## src/rtl/sevseg_pkg.sv

```systemverilog
// Shared constants for the multiplexed seven-segment counter.
// Segment codes are ordered {g,f,e,d,c,b,a}, active-high.
package sevseg_pkg;

    localparam int BCD_W = 4;

    localparam logic [6:0] SEG_0     = 7'b0111111;
    localparam logic [6:0] SEG_1     = 7'b0000110;
    localparam logic [6:0] SEG_2     = 7'b1011011;
    localparam logic [6:0] SEG_3     = 7'b1001111;
    localparam logic [6:0] SEG_4     = 7'b1100110;
    localparam logic [6:0] SEG_5     = 7'b1101101;
    localparam logic [6:0] SEG_6     = 7'b1111101;
    localparam logic [6:0] SEG_7     = 7'b0000111;
    localparam logic [6:0] SEG_8     = 7'b1111111;
    localparam logic [6:0] SEG_9     = 7'b1101111;
    localparam logic [6:0] SEG_BLANK = 7'b0000000;

endpackage

```

## src/rtl/seven_segment_decoder.sv

```systemverilog
// Combinational BCD to seven-segment decoder.
// Ports:
//   bcd  in   4  BCD digit value; 10-15 decode to blank
//   seg  out  7  segments {g,f,e,d,c,b,a}, active-high
module seven_segment_decoder
    import sevseg_pkg::*;
(
    input  logic [BCD_W-1:0] bcd,
    output logic [6:0]       seg
);

    always_comb begin
        seg = SEG_BLANK;
        case (bcd)
            4'd0: seg = SEG_0;
            4'd1: seg = SEG_1;
            4'd2: seg = SEG_2;
            4'd3: seg = SEG_3;
            4'd4: seg = SEG_4;
            4'd5: seg = SEG_5;
            4'd6: seg = SEG_6;
            4'd7: seg = SEG_7;
            4'd8: seg = SEG_8;
            4'd9: seg = SEG_9;
            default: seg = SEG_BLANK;
        endcase
    end

endmodule

```

## src/rtl/seven_segment_mux_counter.sv

```systemverilog
// Multi-digit BCD up/down counter with a time-multiplexed seven-segment
// display driver.
//
// A programmable prescaler produces a count tick; NUM_DIGITS cascaded BCD
// digits count up or down on each tick. A free-running scan divider steps a
// digit index and the registered select/segment outputs follow one cycle later.
//
// Optional build macro: SEVSEG_LEADING_ZERO_BLANK_EN blanks leading zero
// digits (digit 0 is never blanked).
//
// Ports:
//   clk            in   1             system clock
//   reset          in   1             synchronous, active-high
//   compare_in     in   CNT_W         new prescaler period
//   update_compare in   1             load compare_in; clear prescaler, digits, wrap
//   run            in   1             1 = count, 0 = hold (scan keeps running)
//   count_down     in   1             0 = up, 1 = down
//   io_oeb         out  NUM_DIGITS+7  output enables, always zero (driven)
//   led_out        out  7             segments {g,f,e,d,c,b,a}, registered
//   digit_sel      out  NUM_DIGITS    one-hot digit enable, registered
//   wrap           out  1             one-cycle pulse after a full-counter wrap
module seven_segment_mux_counter
    import sevseg_pkg::*;
#(
    parameter int CNT_W       = 24,
    parameter int NUM_DIGITS  = 4,
    parameter int SCAN_DIV    = 1024,
    parameter int DEF_COMPARE = 100
) (
    input  logic                    clk,
    input  logic                    reset,
    input  logic [CNT_W-1:0]        compare_in,
    input  logic                    update_compare,
    input  logic                    run,
    input  logic                    count_down,
    output logic [NUM_DIGITS+6:0]   io_oeb,
    output logic [6:0]              led_out,
    output logic [NUM_DIGITS-1:0]   digit_sel,
    output logic                    wrap
);

    localparam int SD_W  = (SCAN_DIV > 1) ? $clog2(SCAN_DIV) : 1;
    localparam int IDX_W = (NUM_DIGITS > 1) ? $clog2(NUM_DIGITS) : 1;

    logic [CNT_W-1:0]            compare;
    logic [CNT_W-1:0]            prescaler;
    logic [CNT_W-1:0]            eff_compare;
    logic                        tick;
    logic [NUM_DIGITS*BCD_W-1:0] digits;
    logic [NUM_DIGITS*BCD_W-1:0] digits_next;
    logic [NUM_DIGITS-1:0]       edge_bits;   // digit at 9 (up) or 0 (down)
    logic [NUM_DIGITS-1:0]       carry_in;    // digit receives carry/borrow
    logic [NUM_DIGITS-1:0]       zero_bits;
    logic [NUM_DIGITS-1:0]       blank;
    logic                        wrap_next;
    logic [SD_W-1:0]             scan_cnt;
    logic [IDX_W-1:0]            scan_idx;
    logic [6:0]                  seg_cur;

    assign io_oeb = '0;

    // A compare of zero behaves like one: tick every cycle.
    assign eff_compare = (compare == '0) ? CNT_W'(1) : compare;
    assign tick        = run && (prescaler == eff_compare - CNT_W'(1));

    // Carry into digit g is the tick ANDed with every lower digit being at
    // its edge value, so the whole cascade settles in one cycle.
    for (genvar g = 0; g < NUM_DIGITS; g++) begin : g_digit
        logic [BCD_W-1:0] d;
        assign d            = digits[g*BCD_W +: BCD_W];
        assign edge_bits[g] = count_down ? (d == 4'd0) : (d == 4'd9);
        assign zero_bits[g] = (d == 4'd0);

        if (g == 0) begin : g_first
            assign carry_in[g] = tick;
        end else begin : g_rest
            assign carry_in[g] = tick & (&edge_bits[g-1:0]);
        end

        assign digits_next[g*BCD_W +: BCD_W] =
            !carry_in[g]  ? d :
            edge_bits[g]  ? (count_down ? 4'd9 : 4'd0) :
            count_down    ? d - 4'd1 : d + 4'd1;

`ifdef SEVSEG_LEADING_ZERO_BLANK_EN
        if (g == 0) begin : g_noblank
            assign blank[g] = 1'b0;
        end else begin : g_blank
            assign blank[g] = &zero_bits[NUM_DIGITS-1:g];
        end
`else
        assign blank[g] = 1'b0;
`endif
    end

    assign wrap_next = tick & (&edge_bits);

    // Prescaler, compare register and digit cascade.
    always_ff @(posedge clk) begin
        if (reset) begin
            compare   <= CNT_W'(DEF_COMPARE);
            prescaler <= '0;
            digits    <= '0;
            wrap      <= 1'b0;
        end else if (update_compare) begin
            compare   <= compare_in;
            prescaler <= '0;
            digits    <= '0;
            wrap      <= 1'b0;
        end else begin
            wrap <= wrap_next;
            if (run) begin
                prescaler <= tick ? '0 : prescaler + CNT_W'(1);
                digits    <= digits_next;
            end
        end
    end

    seven_segment_decoder u_decoder (
        .bcd (digits[scan_idx*BCD_W +: BCD_W]),
        .seg (seg_cur)
    );

    // Scan divider and index; select and segments are registered together
    // from the same index so they can never be skewed.
    always_ff @(posedge clk) begin
        if (reset) begin
            scan_cnt  <= '0;
            scan_idx  <= '0;
            digit_sel <= NUM_DIGITS'(1);
            led_out   <= SEG_0;
        end else begin
            if (scan_cnt == SD_W'(SCAN_DIV - 1)) begin
                scan_cnt <= '0;
                scan_idx <= (scan_idx == IDX_W'(NUM_DIGITS - 1)) ? '0
                                                                 : scan_idx + IDX_W'(1);
            end else begin
                scan_cnt <= scan_cnt + SD_W'(1);
            end
            digit_sel <= NUM_DIGITS'(1) << scan_idx;
            led_out   <= blank[scan_idx] ? SEG_BLANK : seg_cur;
        end
    end

endmodule

```

## config.mk

```make
export PLATFORM = ihp-sg13g2
export DESIGN_NAME = seven_segment_mux_counter
export DESIGN_NICKNAME = d
export VERILOG_FILES = /design/src/rtl/sevseg_pkg.sv /design/src/rtl/seven_segment_decoder.sv /design/src/rtl/seven_segment_mux_counter.sv
export SDC_FILE = /design/constraint.sdc
export NUM_CORES = 1
export LEC_CHECK = 0
export BUFFER_PORTS_ARGS = -buffer_cell sg13g2_buf_2
export CORE_MARGIN = 24
export CORE_UTILIZATION = 55
export CTS_BUF_LIST = sg13g2_buf_16
export CTS_CLUSTER_SIZE = 5
export DETAILED_ROUTE_END_ITERATION = 10
export GPL_ROUTABILITY_DRIVEN = 0
export PLACE_DENSITY = 0.76
export SYNTH_ARGS = -nofsm -noshare
export SYNTH_HDL_FRONTEND = slang
export SYNTH_HIERARCHICAL = 1
export SYNTH_SLANG_ARGS = --single-unit
```

## constraint.sdc

```tcl
create_clock -name clk -period 3.2 [get_ports clk]
set_clock_uncertainty 0.2 [all_clocks]
set_input_delay 0.48 -clock clk [delete_from_list [all_inputs] [get_ports clk]]
set_output_delay 0.48 -clock clk [all_outputs]
set_load 0.02 [all_outputs]
```

Yosys cells after proc, flatten, opt, wreduce, memory -nomap -nowiden
Memory sizes are Yosys's and may differ from the RTL's.
Cells that the tools add are included.
- memory bits (read-only): 112
- memories: 1
- flip-flop bits (word level): 88
- bits of input ports: 29
- logic and storage cells: 74
- output and inout bits: 23
- memory list (memory ; depth ; width ; rd ports ; clocked after Yosys merged registers in ; wr ports ; RTL line ; source):
    (no name shown) ; 16 ; 7 ; 1 ; 0 ; 0 ; seven_segment_decoder.sv:14 ; case (bcd)
- multiplexer cells: 19
- shift operators: 2
- bitwise logic cells: 4
- reductions and logical operators: 16
- magnitude comparators: 1
- add/sub/neg operators: 12
- eq/ne operators: 7
- operators by type and width (cell ; count):
    $mux W24 ; 2
    $mux W4 ; 9
    $add A24 B1 Y24 const B ; 1
    $eq A24 B24 Y1 ; 1
    $logic_not A24 Y1 ; 1
    $sub A24 B1 Y24 const B ; 1
    $add A4 B1 Y4 const B ; 4
    $eq A4 B4 Y1 const B ; 4
    $logic_not A4 Y1 ; 4
    $shiftx A16 B5 Y4 ; 1
    $sub A4 B1 Y4 const B ; 4
    $add A10 B1 Y10 const B ; 1
    $eq A10 B10 Y1 const B ; 1
    $reduce_and A2 Y1 ; 5
    $mux W6 ; 1
    $reduce_or A2 Y1 ; 3
    $mux W1 ; 5
    $and A1 B1 Y1 ; 4
    $reduce_and A4 Y1 ; 1
    $shl A1 B2 Y4 const A ; 1
    $lt A2 B3 Y1 const B ; 1
    $reduce_and A3 Y1 ; 1
    $add A2 B1 Y2 const B ; 1
    $bmux W1 S2 ; 1
    3 further kinds ; 3

Depth between registers and ports, before layout
Gate-level depths: netlist of run 1.
- depth after elaboration: 7
- depth in mapped cells: 13
- mapped depth without buffers: 9

By module
Netlist of run 1, hierarchy kept.
- by module, submodules not included (module ; area each (um2) ; sequential area each (um2) ; times used ; cells an instance):
    seven_segment_mux_counter ; 10302.1 ; 4311.0 ; 1 ; 679
    seven_segment_decoder ; 244.9 ; 0.0 ; 1 ; 24

Least setup slack after synthesis of run 1
No wires, ideal clock.
- path type: in2reg
- from: input port run
- to: register prescaler[21]
- arrival: 2.061 ns
- setup slack: 0.818 ns
- data required time: 2.879 ns
- setup time: 0.121 ns
- buffers on the path: 2
- stages on the path: 11
- cells stage by stage: and4_1 -> buf_1 -> nand4_1 -> nor4_1 -> and4_1 -> and3_1 -> buf_1 -> and4_1 -> nand2_1 -> xnor2_1 -> nor2_1
- longest elaborated chain between the ends: 2
- ends and longest elaborated chain (item ; RTL line ; source):
    start, declared ; seven_segment_mux_counter.sv:34 ; input logic run,
    $logic_and A1 B1 Y1 ; seven_segment_mux_counter.sv:64 ; assign tick = run && (prescaler == eff_compare - CNT_W'(1));
    $mux W24 ; seven_segment_mux_counter.sv:113 ; prescaler <= tick ? '0 : prescaler + CNT_W'(1);
    end signal, assigned ; seven_segment_mux_counter.sv:113 ;
    end, declared ; seven_segment_mux_counter.sv:46 ; logic [CNT_W-1:0] prescaler;
Parallel ways exist; a longest one is shown, timed or not.
A chain may end at the register's enable or synchronous reset.

Worst setup path in the final report of run 1
- from: register compare[19]
- to: register prescaler[7]
- longest elaborated chain between the ends: 6
- ends and longest elaborated chain (item ; RTL line ; source):
    start, declared ; seven_segment_mux_counter.sv:45 ; logic [CNT_W-1:0] compare;
    start signal, assigned ; seven_segment_mux_counter.sv:101 ; compare <= CNT_W'(DEF_COMPARE);
    start signal, assigned ; seven_segment_mux_counter.sv:106 ; compare <= compare_in;
    $logic_not A24 Y1 ; seven_segment_mux_counter.sv:63 ; assign eff_compare = (compare == '0) ? CNT_W'(1) : compare;
    $mux W24 (*) ; seven_segment_mux_counter.sv:63 ;
    $sub A24 B1 Y24 (*) ; seven_segment_mux_counter.sv:64 ;
    $eq A24 B24 Y1 (*) ; seven_segment_mux_counter.sv:64 ;
    $logic_and A1 B1 Y1 (*) ; seven_segment_mux_counter.sv:64 ;
    $mux W24 (*) ; seven_segment_mux_counter.sv:113 ;
Every way passes the cells marked *; elsewhere a longest branch is shown, timed or not.

==> metrics.cfg, run 1 <==
[cts]
h-tree-depth=4
hold_buffers=0
ctsResizeCount=0
cts_root_buf=buf_16
cts_sinks=88
clock_latency_ns=0.22
cts_buffers=17
clk_path_buf_depth=2
cts_setup_buffers=0
tritoncts=built
clkTransAtPathRegs_ns=0.03

[flow_run]
drv_cap=0

[layout]
utilization=0.6583
final_cells=825
drive_gt1_frac=0.08242
fillers=926
nets=848
antenna_cells=0
syn_to_final_growth_pct=14.16

[detailed_routing]
dr.pass1.iters=4
wl_per_cell_um=22.99
wl_um=18970
vias=4994
drc=0
avgViaCountPerCell=6.053
drt-initial-drc-count=242
drtAntennaViolNets=0

[worst_setup_path]
endpoint_kind=flip-flop
cp-start-kind=flip-flop
r2r_start=compare[19]
cp_max_fo=8
rrSetupSlack_ns=0.40
r2r_cells=11
critPathKind=flip-flop to flip-flop
reg2reg_to=prescaler[7]
worst_ep_arrival_time_ns=2.69
cp.required_ns=3.09

[synthesis]
yosys-top-cells-area=dfrbpq_1 (41%), xnor2_1 (5.5%), nor2_1 (4.5%), a21oi_1 (4.0%), buf_1 (3.9%)
ys_warn_count=4
yosysTopAreaCell=dfrbpq_1
ys.flop_type=dfrbpq_1
syn_area_per_cell_um2=15.00
netlist.area_leader.share=0.4087
ys_seq_area_frac=0.4087
ys_seq_elements=88
synthCells=703
ys_types=37
synth_most_common_cell=dfrbpq_1
synth_area_um2=10550
synth_common_cells=dfrbpq_1 (88), nor2_1 (66), buf_1 (57), nand2_1 (49), a21oi_1 (46)

[worst_hold_path]
whs_path_depth=1
hp-start=scan_cnt[0]
min_to=scan_cnt[0]
hold_class=flip-flop to flip-flop

[timing]
final-setup-viol-count=0
slew_headroom=0.8459
finalCritPeriodShare=0.8761
drv_fanout=1
timing.setup.tns_ns=0
worst_slew_pin_slew_ns=0.3864
fmax_mhz=356.7
hold_viol_final=0
grt_setup_unrepaired=false
final-max-slew-violation-count=0
fin_crit_ns=2.804

[power]
total_power_mw=2.798
worst_ir_drop_vdd_v=0.005618
p_sw_frac=0.1667
leakage_nw=447.9
internal_power_mw=2.331
clkPwrFrac=0.400
power.density_nw_per_um2=232.4
switchingPower_mw=0.4664
seq_power_share=0.542
power_frac_comb=0.057

[placed_design]
dpl.hpwl_um=14970
numPortBuffers=40
dp_cells=800

[global_routing]
grtUsagemetal3=0.1201
grt_pass1_wl_um=30620
top_usage_layer=Metal2
grt_pass1_vias=5001
grt_util_all_layers=0.07565
grt_overflow=0
antenna_found_initial=0
use_metal2=0.1893
metal4_usage=0.0009115
grt_max_degree=17

[floorplanning]
io_pins=52
fp.dieH_um=186.5
taps=0
row_count=35
die_w_um=186.5
dieArea_um2=34770
floorplan.initialDensity=0.5767
core-area_um2=18290

[run_status]
violations=max-fanout violations
outcome=finished with violations

==> critical path, stage by stage (launching register included) <==
cell	delay, ns
dfrbpq_1	0.25
nor4_2	0.31
nand4_1	0.37
o21ai_1	0.25
xnor2_1	0.14
nand4_1	0.18
nor4_2	0.25
and3_1	0.20
or2_1	0.11
buf_1	0.16
buf_1	0.20
nor2_1	0.07
==> layer usage <==
metal | share of wire | routed length, um
Metal5 | 0 | 0
Metal4 | 0.042 | 803
Metal3 | 0.44 | 8399
Metal2 | 0.51 | 9764
==> layout make-up <==
class	count	area [um2]	share of cell area
clock buffer	17	771.1	0.06404
clock inverter	8	43.55	0.003617
inverter	22	119.8	0.009946
multi-input combinational	519	5481	0.4552
sequential	88	4311	0.3580
tie	99	718.5	0.05967
timing repair buffer	72	595.1	0.04943
==> registers in the layout, indices dropped and copies added (netlist names) <==
signal / count
compare: 24
digit_sel: 4
digits: 16
led_out: 7
prescaler: 24
scan_cnt: 10
scan_idx: 2
wrap: 1
==> cell families (layout without fill, tap and decap cells) <==
logic type             count (synthesis)  count (layout)  synth area share
AND/OR/NAND/NOR                      346             346            0.3112
flip-flops                            88              88            0.4087
XOR/XNOR                              67              67           0.09221
other                                  2              99          0.001376
buffers and inverters                 94             119           0.07019
AO/OA/AOI/OAI                         95              95           0.08962
multiplexers                          11              11           0.02666
==> worst max path at each step <==
stage                           start            end  slack [ns]  cells after the start
after detailed placement  compare[19]   prescaler[7]        0.47                     11
after floorplan                   run  prescaler[21]        0.82                     11
after global routing      compare[19]   prescaler[7]        0.18                     11
final                     compare[19]   prescaler[7]        0.40                     11
after CTS                 compare[19]   prescaler[7]        0.43                     11
after global placement            run  prescaler[21]        0.61                     10
==> power groups by stage <==
stage	Sequential [mW]	Clock, mW	Combinational (mW)
3_3_place_gp	1.53	0	0.150
5_1_grt	1.52	1.18	0.179
2_1_floorplan	1.52	0	0.135
4_1_cts	1.52	1.14	0.157
3_5_place_dp	1.53	0	0.155
6_report	1.52	1.12	0.160
==> placed cells by master, fill, tap and decap left out, drive strengths merged, types with 27 or more instances in the layout <==
| cell | synthesis | layout |
|---|---|---|
| buf | 72 | 89 |
| dfrbpq | 88 | 88 |
| tiehi | 1 | 88 |
| nor2 | 66 | 66 |
| nand2 | 49 | 49 |
| a21oi | 47 | 47 |
| nand2b | 45 | 45 |
| xnor2 | 40 | 40 |
| nand3 | 37 | 37 |
| inv | 22 | 30 |
| nor3 | 30 | 30 |
| o21ai | 28 | 28 |
| xor2 | 27 | 27 |
==> per-stage QoR <==
step / hold slack [ns] / setup slack, ns / area [um2]
after floorplan: 0.07033 / 0.8181 / 11250
after global placement: 0.08848 / 0.6060 / 11230
after detailed placement: 0.09695 / 0.4664 / 11230
after CTS: 0.1041 / 0.4335 / 12040
after global routing: 0.1133 / 0.1806 / 12040
final: 0.09915 / 0.3965 / 12040
(Power assumes the default switching activity.)
==> run 2: changes to the inputs <==
--- a/config.mk
+++ b/config.mk
@@ -12,7 +12,7 @@
 export CTS_CLUSTER_SIZE = 5
 export DETAILED_ROUTE_END_ITERATION = 10
 export GPL_ROUTABILITY_DRIVEN = 0
-export PLACE_DENSITY = 0.76
+export PLACE_DENSITY = 0.86
 export SYNTH_ARGS = -nofsm -noshare
 export SYNTH_HDL_FRONTEND = slang
 export SYNTH_HIERARCHICAL = 1
==> run 2 against run 1 <==
  * The flow still finishes with violations (max-fanout violations)
  * Clock-buffer cell count did not move
  * Fmax fell by 4.2%
  * Non-clock buffer count rose by 1
  * Critical path depth did not move
  * Global-route usage rose by 0.40 points
  * Combinational power barely moved
  * Cell area barely moved
==> metrics.cfg, run 2 (synthesized netlist as in run 1, its figures left out) <==
[power]
power.density_nw_per_um2=233.7  ; +0.55%
leakage_nw=458.3  ; +2.3%
worst_ir_drop_vdd_v=0.003250  ; -42%
total_power_mw=2.815  ; +0.61%

[timing]
finalCritPeriodShare=0.9146  ; +0.03852
fmax_mhz=341.7  ; -4.2%
drv_fanout=1  ; unchanged
worst_slew_pin_slew_ns=0.4280  ; +0.04153 ns
final-setup-viol-count=0  ; unchanged
grt_setup_unrepaired=false
slew_headroom=0.8293  ; -0.01656
timing.setup.tns_ns=0  ; unchanged
final-max-slew-violation-count=0  ; unchanged
hold_viol_final=0  ; unchanged
fin_crit_ns=2.927  ; +0.1233 ns

[floorplanning]
dieArea_um2=34770  ; unchanged
die_w_um=186.5  ; unchanged
io_pins=52  ; unchanged
taps=0  ; unchanged
fp.dieH_um=186.5  ; unchanged
core-area_um2=18290  ; unchanged
floorplan.initialDensity=0.5767  ; unchanged
row_count=35  ; unchanged

[run_status]
outcome=finished with violations
violations=max-fanout violations

[layout]
fillers=882  ; -4.8%
drive_gt1_frac=0.08232  ; -0.00009979
syn_to_final_growth_pct=14.23  ; about the same
antenna_cells=0  ; unchanged
nets=849  ; +0.12%
top_regs=compare (24), prescaler (24), digits (16)
layout_common_cells=dfrbpq_1 (88), tiehi (88), nor2_1 (66), nand2_1 (49), a21oi_1 (46)

[global_routing]
antenna_found_initial=0  ; unchanged
grt_pass1_vias=5045  ; +0.88%
grt_util_all_layers=0.07968  ; +0.004030
grt_overflow=0  ; unchanged
grt_pass1_wl_um=32140  ; +5.0%
grt_max_degree=17  ; unchanged

[worst_setup_path]
r2r_cells=11  ; unchanged
r2r_start=compare[19]
reg2reg_to=prescaler[22]
endpoint_kind=flip-flop
cp-start-kind=flip-flop
worst_ep_arrival_time_ns=2.82  ; +0.13 ns
rrSetupSlack_ns=0.27  ; -0.12 ns
cp_max_fo=8  ; unchanged
cp.required_ns=3.09  ; about the same
critPathKind=flip-flop to flip-flop

[detailed_routing]
wl_per_cell_um=24.30  ; +5.7%
drtAntennaViolNets=0  ; unchanged
avgViaCountPerCell=6.183  ; +2.1%
top_layer=Metal5
dr.pass1.iters=4  ; unchanged
wl_um=20080  ; +5.8%
wl_metal4_um=1279  ; +59%
dr_wl_metal3_um=8291  ; -1.3%
wl_metal2_um=10470  ; +7.3%
drt-initial-drc-count=343  ; +42%
drc=0  ; unchanged
vias=5107  ; +2.3%

[cts]
clock_latency_ns=0.22  ; about the same
ctsResizeCount=0  ; unchanged
clk_path_buf_depth=2  ; unchanged
h-tree-depth=4  ; unchanged
clkTransAtPathRegs_ns=0.02  ; about the same
tritoncts=built
hold_buffers=0  ; unchanged
cts_root_buf=buf_16
cts_setup_buffers=0  ; unchanged
cts_buffers=17  ; unchanged
cts_sinks=88  ; unchanged

[worst_hold_path]
hold_class=flip-flop to flip-flop
whs_path_depth=1  ; unchanged
min_to=scan_cnt[0]
hp-start=scan_cnt[0]

[placed_design]
numPortBuffers=40  ; unchanged
dpl.hpwl_um=15010  ; +0.23%

[flow_run]
drv_cap=0  ; unchanged

-- run 2: changes by cell type in the layout (fill, tap and decap cells not counted) --
cell and delta:
buf_1 +1
-- run 2: how the worst max path moves through the flow --
stage	from	to	cells after the start
after global routing	compare[19]	prescaler[22]	11
final	compare[19]	prescaler[22]	11
after floorplan	run	prescaler[21]	11
after detailed placement	compare[19]	prescaler[21]	11
after global placement	compare[19]	prescaler[21]	11
after CTS	compare[19]	prescaler[22]	11
-- run 2: layer usage --
layer   vias to the layer above  GRT usage
Metal2                     2279     0.2092
Metal3                      218     0.1153
Metal4                        4   0.005469
Metal5                        -          0
Metal1                     2606          -
-- run 2: where the power goes --
| part | total (mW) | internal (mW) | switching (mW) |
|---|---|---|---|
| Combinational | 0.162 | 0.0607 | 0.101 |
| Clock | 1.14 | 0.773 | 0.362 |
| Sequential | 1.52 | 1.50 | 0.0196 |
-- run 2: final cells by class --
class                   count  area, um2  area share
inverters                  22      119.8    0.009940
flip-flops and latches     88       4311      0.3578
repair buffers             73      602.4     0.05000
tie cells                  99      718.5     0.05964
clock buffers              17      771.1     0.06401
clock inverters             8      43.55    0.003614
multi-input cells         519       5481      0.4550
-- run 2: critical path: stages (launching register included) --
cell and delay [ns]:
dfrbpq_1 0.24, nor4_2 0.31, nand4_1 0.39, o21ai_1 0.25
xnor2_1 0.14, nand4_1 0.22, nor4_2 0.25, and3_1 0.21
or2_1 0.22, buf_1 0.13, buf_1 0.16, nor2_1 0.08
-- run 2: through the flow --
stage               hold WS, ns  std cells    util  instance area, um2  worst slack [ns]
floorplan               0.07033        800       -               11250            0.8181
global placement        0.08724        801  0.6142               11230            0.5746
detailed placement      0.09342        801  0.6142               11230            0.4085
CTS                      0.1037        826  0.6587               12050            0.3211
global route             0.1128        826  0.6587               12050           0.07731
finish                   0.1003        826  0.6587               12050            0.2732
==> run 3: changes to the inputs <==
--- a/config.mk
+++ b/config.mk
@@ -5,6 +5,7 @@
 export SDC_FILE = /design/constraint.sdc
 export NUM_CORES = 1
 export LEC_CHECK = 0
+export ABC_AREA = 1
 export BUFFER_PORTS_ARGS = -buffer_cell sg13g2_buf_2
 export CORE_MARGIN = 24
 export CORE_UTILIZATION = 55
@@ -12,6 +13,7 @@
 export CTS_CLUSTER_SIZE = 5
 export DETAILED_ROUTE_END_ITERATION = 10
 export GPL_ROUTABILITY_DRIVEN = 0
+export HOLD_SLACK_MARGIN = 0.03
 export PLACE_DENSITY = 0.86
 export SYNTH_ARGS = -nofsm -noshare
 export SYNTH_HDL_FRONTEND = slang
==> run 3 against run 2 <==
  * The flow still finishes with violations (max-fanout violations)
  * Sequential share of layout area hardly changed
  * Setup slack improved by 0.065 ns
  * Global-route usage down 0.20 points
  * Largest power group unchanged
  * Routed wire length down 6.1%
  * Clock-buffer cell count unchanged
  * Area after synthesis fell by 2.6%
  * Non-clock buffer count fell by 10
  * Fmax is 2.3% higher
  * Register-to-register slack improved by 0.07 ns
  * Via count fell by 1.4%
  * Flip-flop and latch count unchanged
  * Cell area about the same
==> metrics.cfg, run 3 <==
[run_status]
outcome=finished with violations
violations=max-fanout violations

[worst_setup_path]
endpoint_kind=flip-flop
r2r_start=compare[19]
worst_ep_arrival_time_ns=2.76  ; -0.06 ns
critPathLaunch=compare[19]
r2r_cells=19  ; +8
rrSetupSlack_ns=0.34  ; +0.07 ns
endpoint=digits[9]
cp-start-kind=flip-flop
critPathKind=flip-flop to flip-flop
cp.required_ns=3.10  ; about the same
cp_max_fo=7  ; -1
reg2reg_to=digits[9]

[timing]
slew_headroom=0.7924  ; -0.03694
fin_crit_ns=2.861  ; -0.06537 ns
final-max-slew-violation-count=0  ; unchanged
final-setup-viol-count=0  ; unchanged
finalCritPeriodShare=0.8942  ; -0.02043
drv_fanout=1  ; unchanged
grt_setup_unrepaired=false
hold_viol_final=0  ; unchanged
worst_slew_pin_slew_ns=0.5206  ; +0.09263 ns
timing.setup.tns_ns=0  ; unchanged
fmax_mhz=349.5  ; +2.3%

[detailed_routing]
wl_um=18850  ; -6.1%
drc=0  ; unchanged
drt-initial-drc-count=277  ; -19%
vias=5034  ; -1.4%
avgViaCountPerCell=5.413  ; -12%
wl_per_cell_um=20.27  ; -17%
drtAntennaViolNets=0  ; unchanged
dr.pass1.iters=4  ; unchanged

[floorplanning]
floorplan.initialDensity=0.5695  ; -0.007169
die_w_um=184.7  ; -0.98%
io_pins=52  ; unchanged
fp.dieH_um=184.7  ; -0.98%
core-area_um2=18040  ; -1.4%
taps=0  ; unchanged
row_count=35  ; unchanged
dieArea_um2=34100  ; -1.9%

[layout]
drive_gt1_frac=0.1269  ; +0.04456
multiInputGateArea_um2=5162  ; -5.8%
layout_common_cells=nand2_1 (126), nor2_1 (107), inv_1 (96), dfrbpq_1 (88), tiehi (88)
final_area_um2=12050  ; about the same
utilization=0.6684  ; +0.009680
fillers=945  ; +7.1%
antenna_cells=0  ; unchanged
regArea_um2=4311  ; unchanged
syn_to_final_growth_pct=17.36
top_regs=compare (24), prescaler (24), digits (16)
nets=953  ; +12%
layout_commonest_cell=nand2_1

[synthesis]
synth-compound-area-share=0.09396  ; +0.004346
synth_mux_area_frac=0  ; -0.02666
yosys-top-cells-area=dfrbpq_1 (42%), nand2_1 (8.9%), nor2_1 (7.6%), xnor2_1 (5.1%), a21oi_1 (4.7%)
ys_seq_area_frac=0.4197  ; +0.01098
synth-xor-area-share=0.06359  ; -0.02861
yosys.area_share.simple=0.3450  ; +0.03379
ys_types=34  ; -8.1%
synth_area_um2=10270  ; -2.6%
synth_common_cells=nand2_1 (126), nor2_1 (107), dfrbpq_1 (88), inv_1 (88), a21oi_1 (53)
ys_seq_elements=88  ; unchanged
synth_comb_area_leader=simple AND/OR/NAND/NOR gates
synth_most_common_cell=nand2_1
ys.flop_type=dfrbpq_1
syn_area_per_cell_um2=13.20  ; -12%
yosysTopAreaCell=dfrbpq_1
netlist.area_leader.share=0.4197  ; +0.01098
ys_warn_count=4  ; unchanged
synthCells=778  ; +11%

[cts]
tritoncts=built
cts_sinks=88  ; unchanged
clk_path_buf_depth=2  ; unchanged
cts_root_buf=buf_16
cts_setup_buffers=0  ; unchanged
clock_latency_ns=0.22  ; about the same
h-tree-depth=4  ; unchanged
cts_buffers=17  ; unchanged
clkTransAtPathRegs_ns=0.02  ; about the same
ctsResizeCount=0  ; unchanged
hold_buffers=0  ; unchanged

[flow_run]
drv_cap=0  ; unchanged

[power]
power.density_nw_per_um2=232.7  ; -0.43%
internal_power_mw=2.330  ; about the same
worst_ir_drop_vdd_v=0.003645  ; +12%
power_frac_comb=0.060  ; +0.002
leakage_nw=430.3  ; -6.1%
switchingPower_mw=0.4748  ; -1.7%
p_sw_frac=0.1693  ; -0.002325
seq_power_share=0.540  ; about the same
clkPwrFrac=0.400  ; -0.003

[global_routing]
grt_util_all_layers=0.07773  ; -0.001951
antenna_found_initial=0  ; unchanged
grt_pass1_vias=5138  ; +1.8%
grt_pass1_wl_um=30930  ; -3.8%
grt_overflow=0  ; unchanged
grt_max_degree=17  ; unchanged

[placed_design]
place_area_um2=11240  ; about the same
numPortBuffers=40  ; unchanged
dpl.hpwl_um=14750  ; -1.7%

[worst_hold_path]
hold_class=flip-flop to flip-flop
hp-start=scan_cnt[0]

[run 3: logic make-up (layout without fill, tap and decap cells)]
| kind of cell | Yosys count | after routing |
|---|---|---|
| buffers and inverters | 126 | 181 |
| XOR/XNOR | 45 | 45 |
| AND/OR/NAND/NOR | 412 | 412 |
| other | 2 | 99 |
| flip-flops | 88 | 88 |
| AO/OA/AOI/OAI | 105 | 105 |
[run 3: power by group through the flow]
| stage | sequential [mW] | combinational, mW | clock, mW |
|---|---|---|---|
| after global routing | 1.52 | 0.192 | 1.18 |
| final | 1.51 | 0.170 | 1.12 |
| after detailed placement | 1.52 | 0.163 | 0 |
| after global placement | 1.52 | 0.160 | 0 |
| after floorplan | 1.52 | 0.128 | 0 |
| after CTS | 1.51 | 0.165 | 1.14 |
[run 3: layer usage]
| metal | up-vias | global-route usage | wire [um] |
|---|---|---|---|
| Metal2 | 2172 | 0.1904 | 9571 |
| Metal3 | 117 | 0.1273 | 8601 |
| Metal5 | - | 0 | 0 |
| Metal1 | 2745 | - | - |
| Metal4 | 0 | 0 | 679 |
[run 3: area by class of cell]
| class | instances | area share |
|---|---|---|
| timing repair buffer | 63 | 0.04395 |
| multi-input combinational | 562 | 0.4282 |
| inverter | 93 | 0.04305 |
| clock inverter | 8 | 0.003612 |
| sequential | 88 | 0.3576 |
| clock buffer | 17 | 0.06397 |
| tie | 99 | 0.05960 |
[run 3: how the worst min path moves through the flow]
stage | depth (start not counted) | slack [ns] | to
3_5_place_dp | 1 | 0.08 | scan_cnt[0]
3_3_place_gp | 1 | 0.06 | scan_cnt[0]
6_report | 1 | 0.08 | scan_cnt[0]
5_1_grt | 1 | 0.1 | scan_cnt[0]
4_1_cts | 1 | 0.09 | scan_cnt[0]
2_1_floorplan | 1 | 0.05 | scan_cnt[0]
[run 3: per-stage QoR]
step	total power [mW]	cells	hold slack [ns]	setup WS, ns
after floorplan	1.648	875	0.04560	0.9968
after global placement	1.684	905	0.06444	0.5791
after detailed placement	1.688	905	0.08177	0.4174
after CTS	2.816	930	0.09014	0.3322
after global routing	2.885	930	0.09670	0.09115
final	2.805	930	0.08010	0.3386
[run 3: worst max-delay path: stages (launching register included)]
cell and delay [ns]:
dfrbpq_1 0.23, nor2_1 0.07, nand2_1 0.07, nor2_1 0.05
nand3_1 0.07, nand4_1 0.44, nor2_2 0.20, nand3_1 0.18
nand2_1 0.11, nor2_1 0.05, nor2_1 0.07, nand2_1 0.07
nor2_2 0.06, nand2_2 0.05, nor2_2 0.07, nand3_1 0.16
nor3_2 0.12, nand3_1 0.31, nand2_1 0.14, nor3_1 0.05
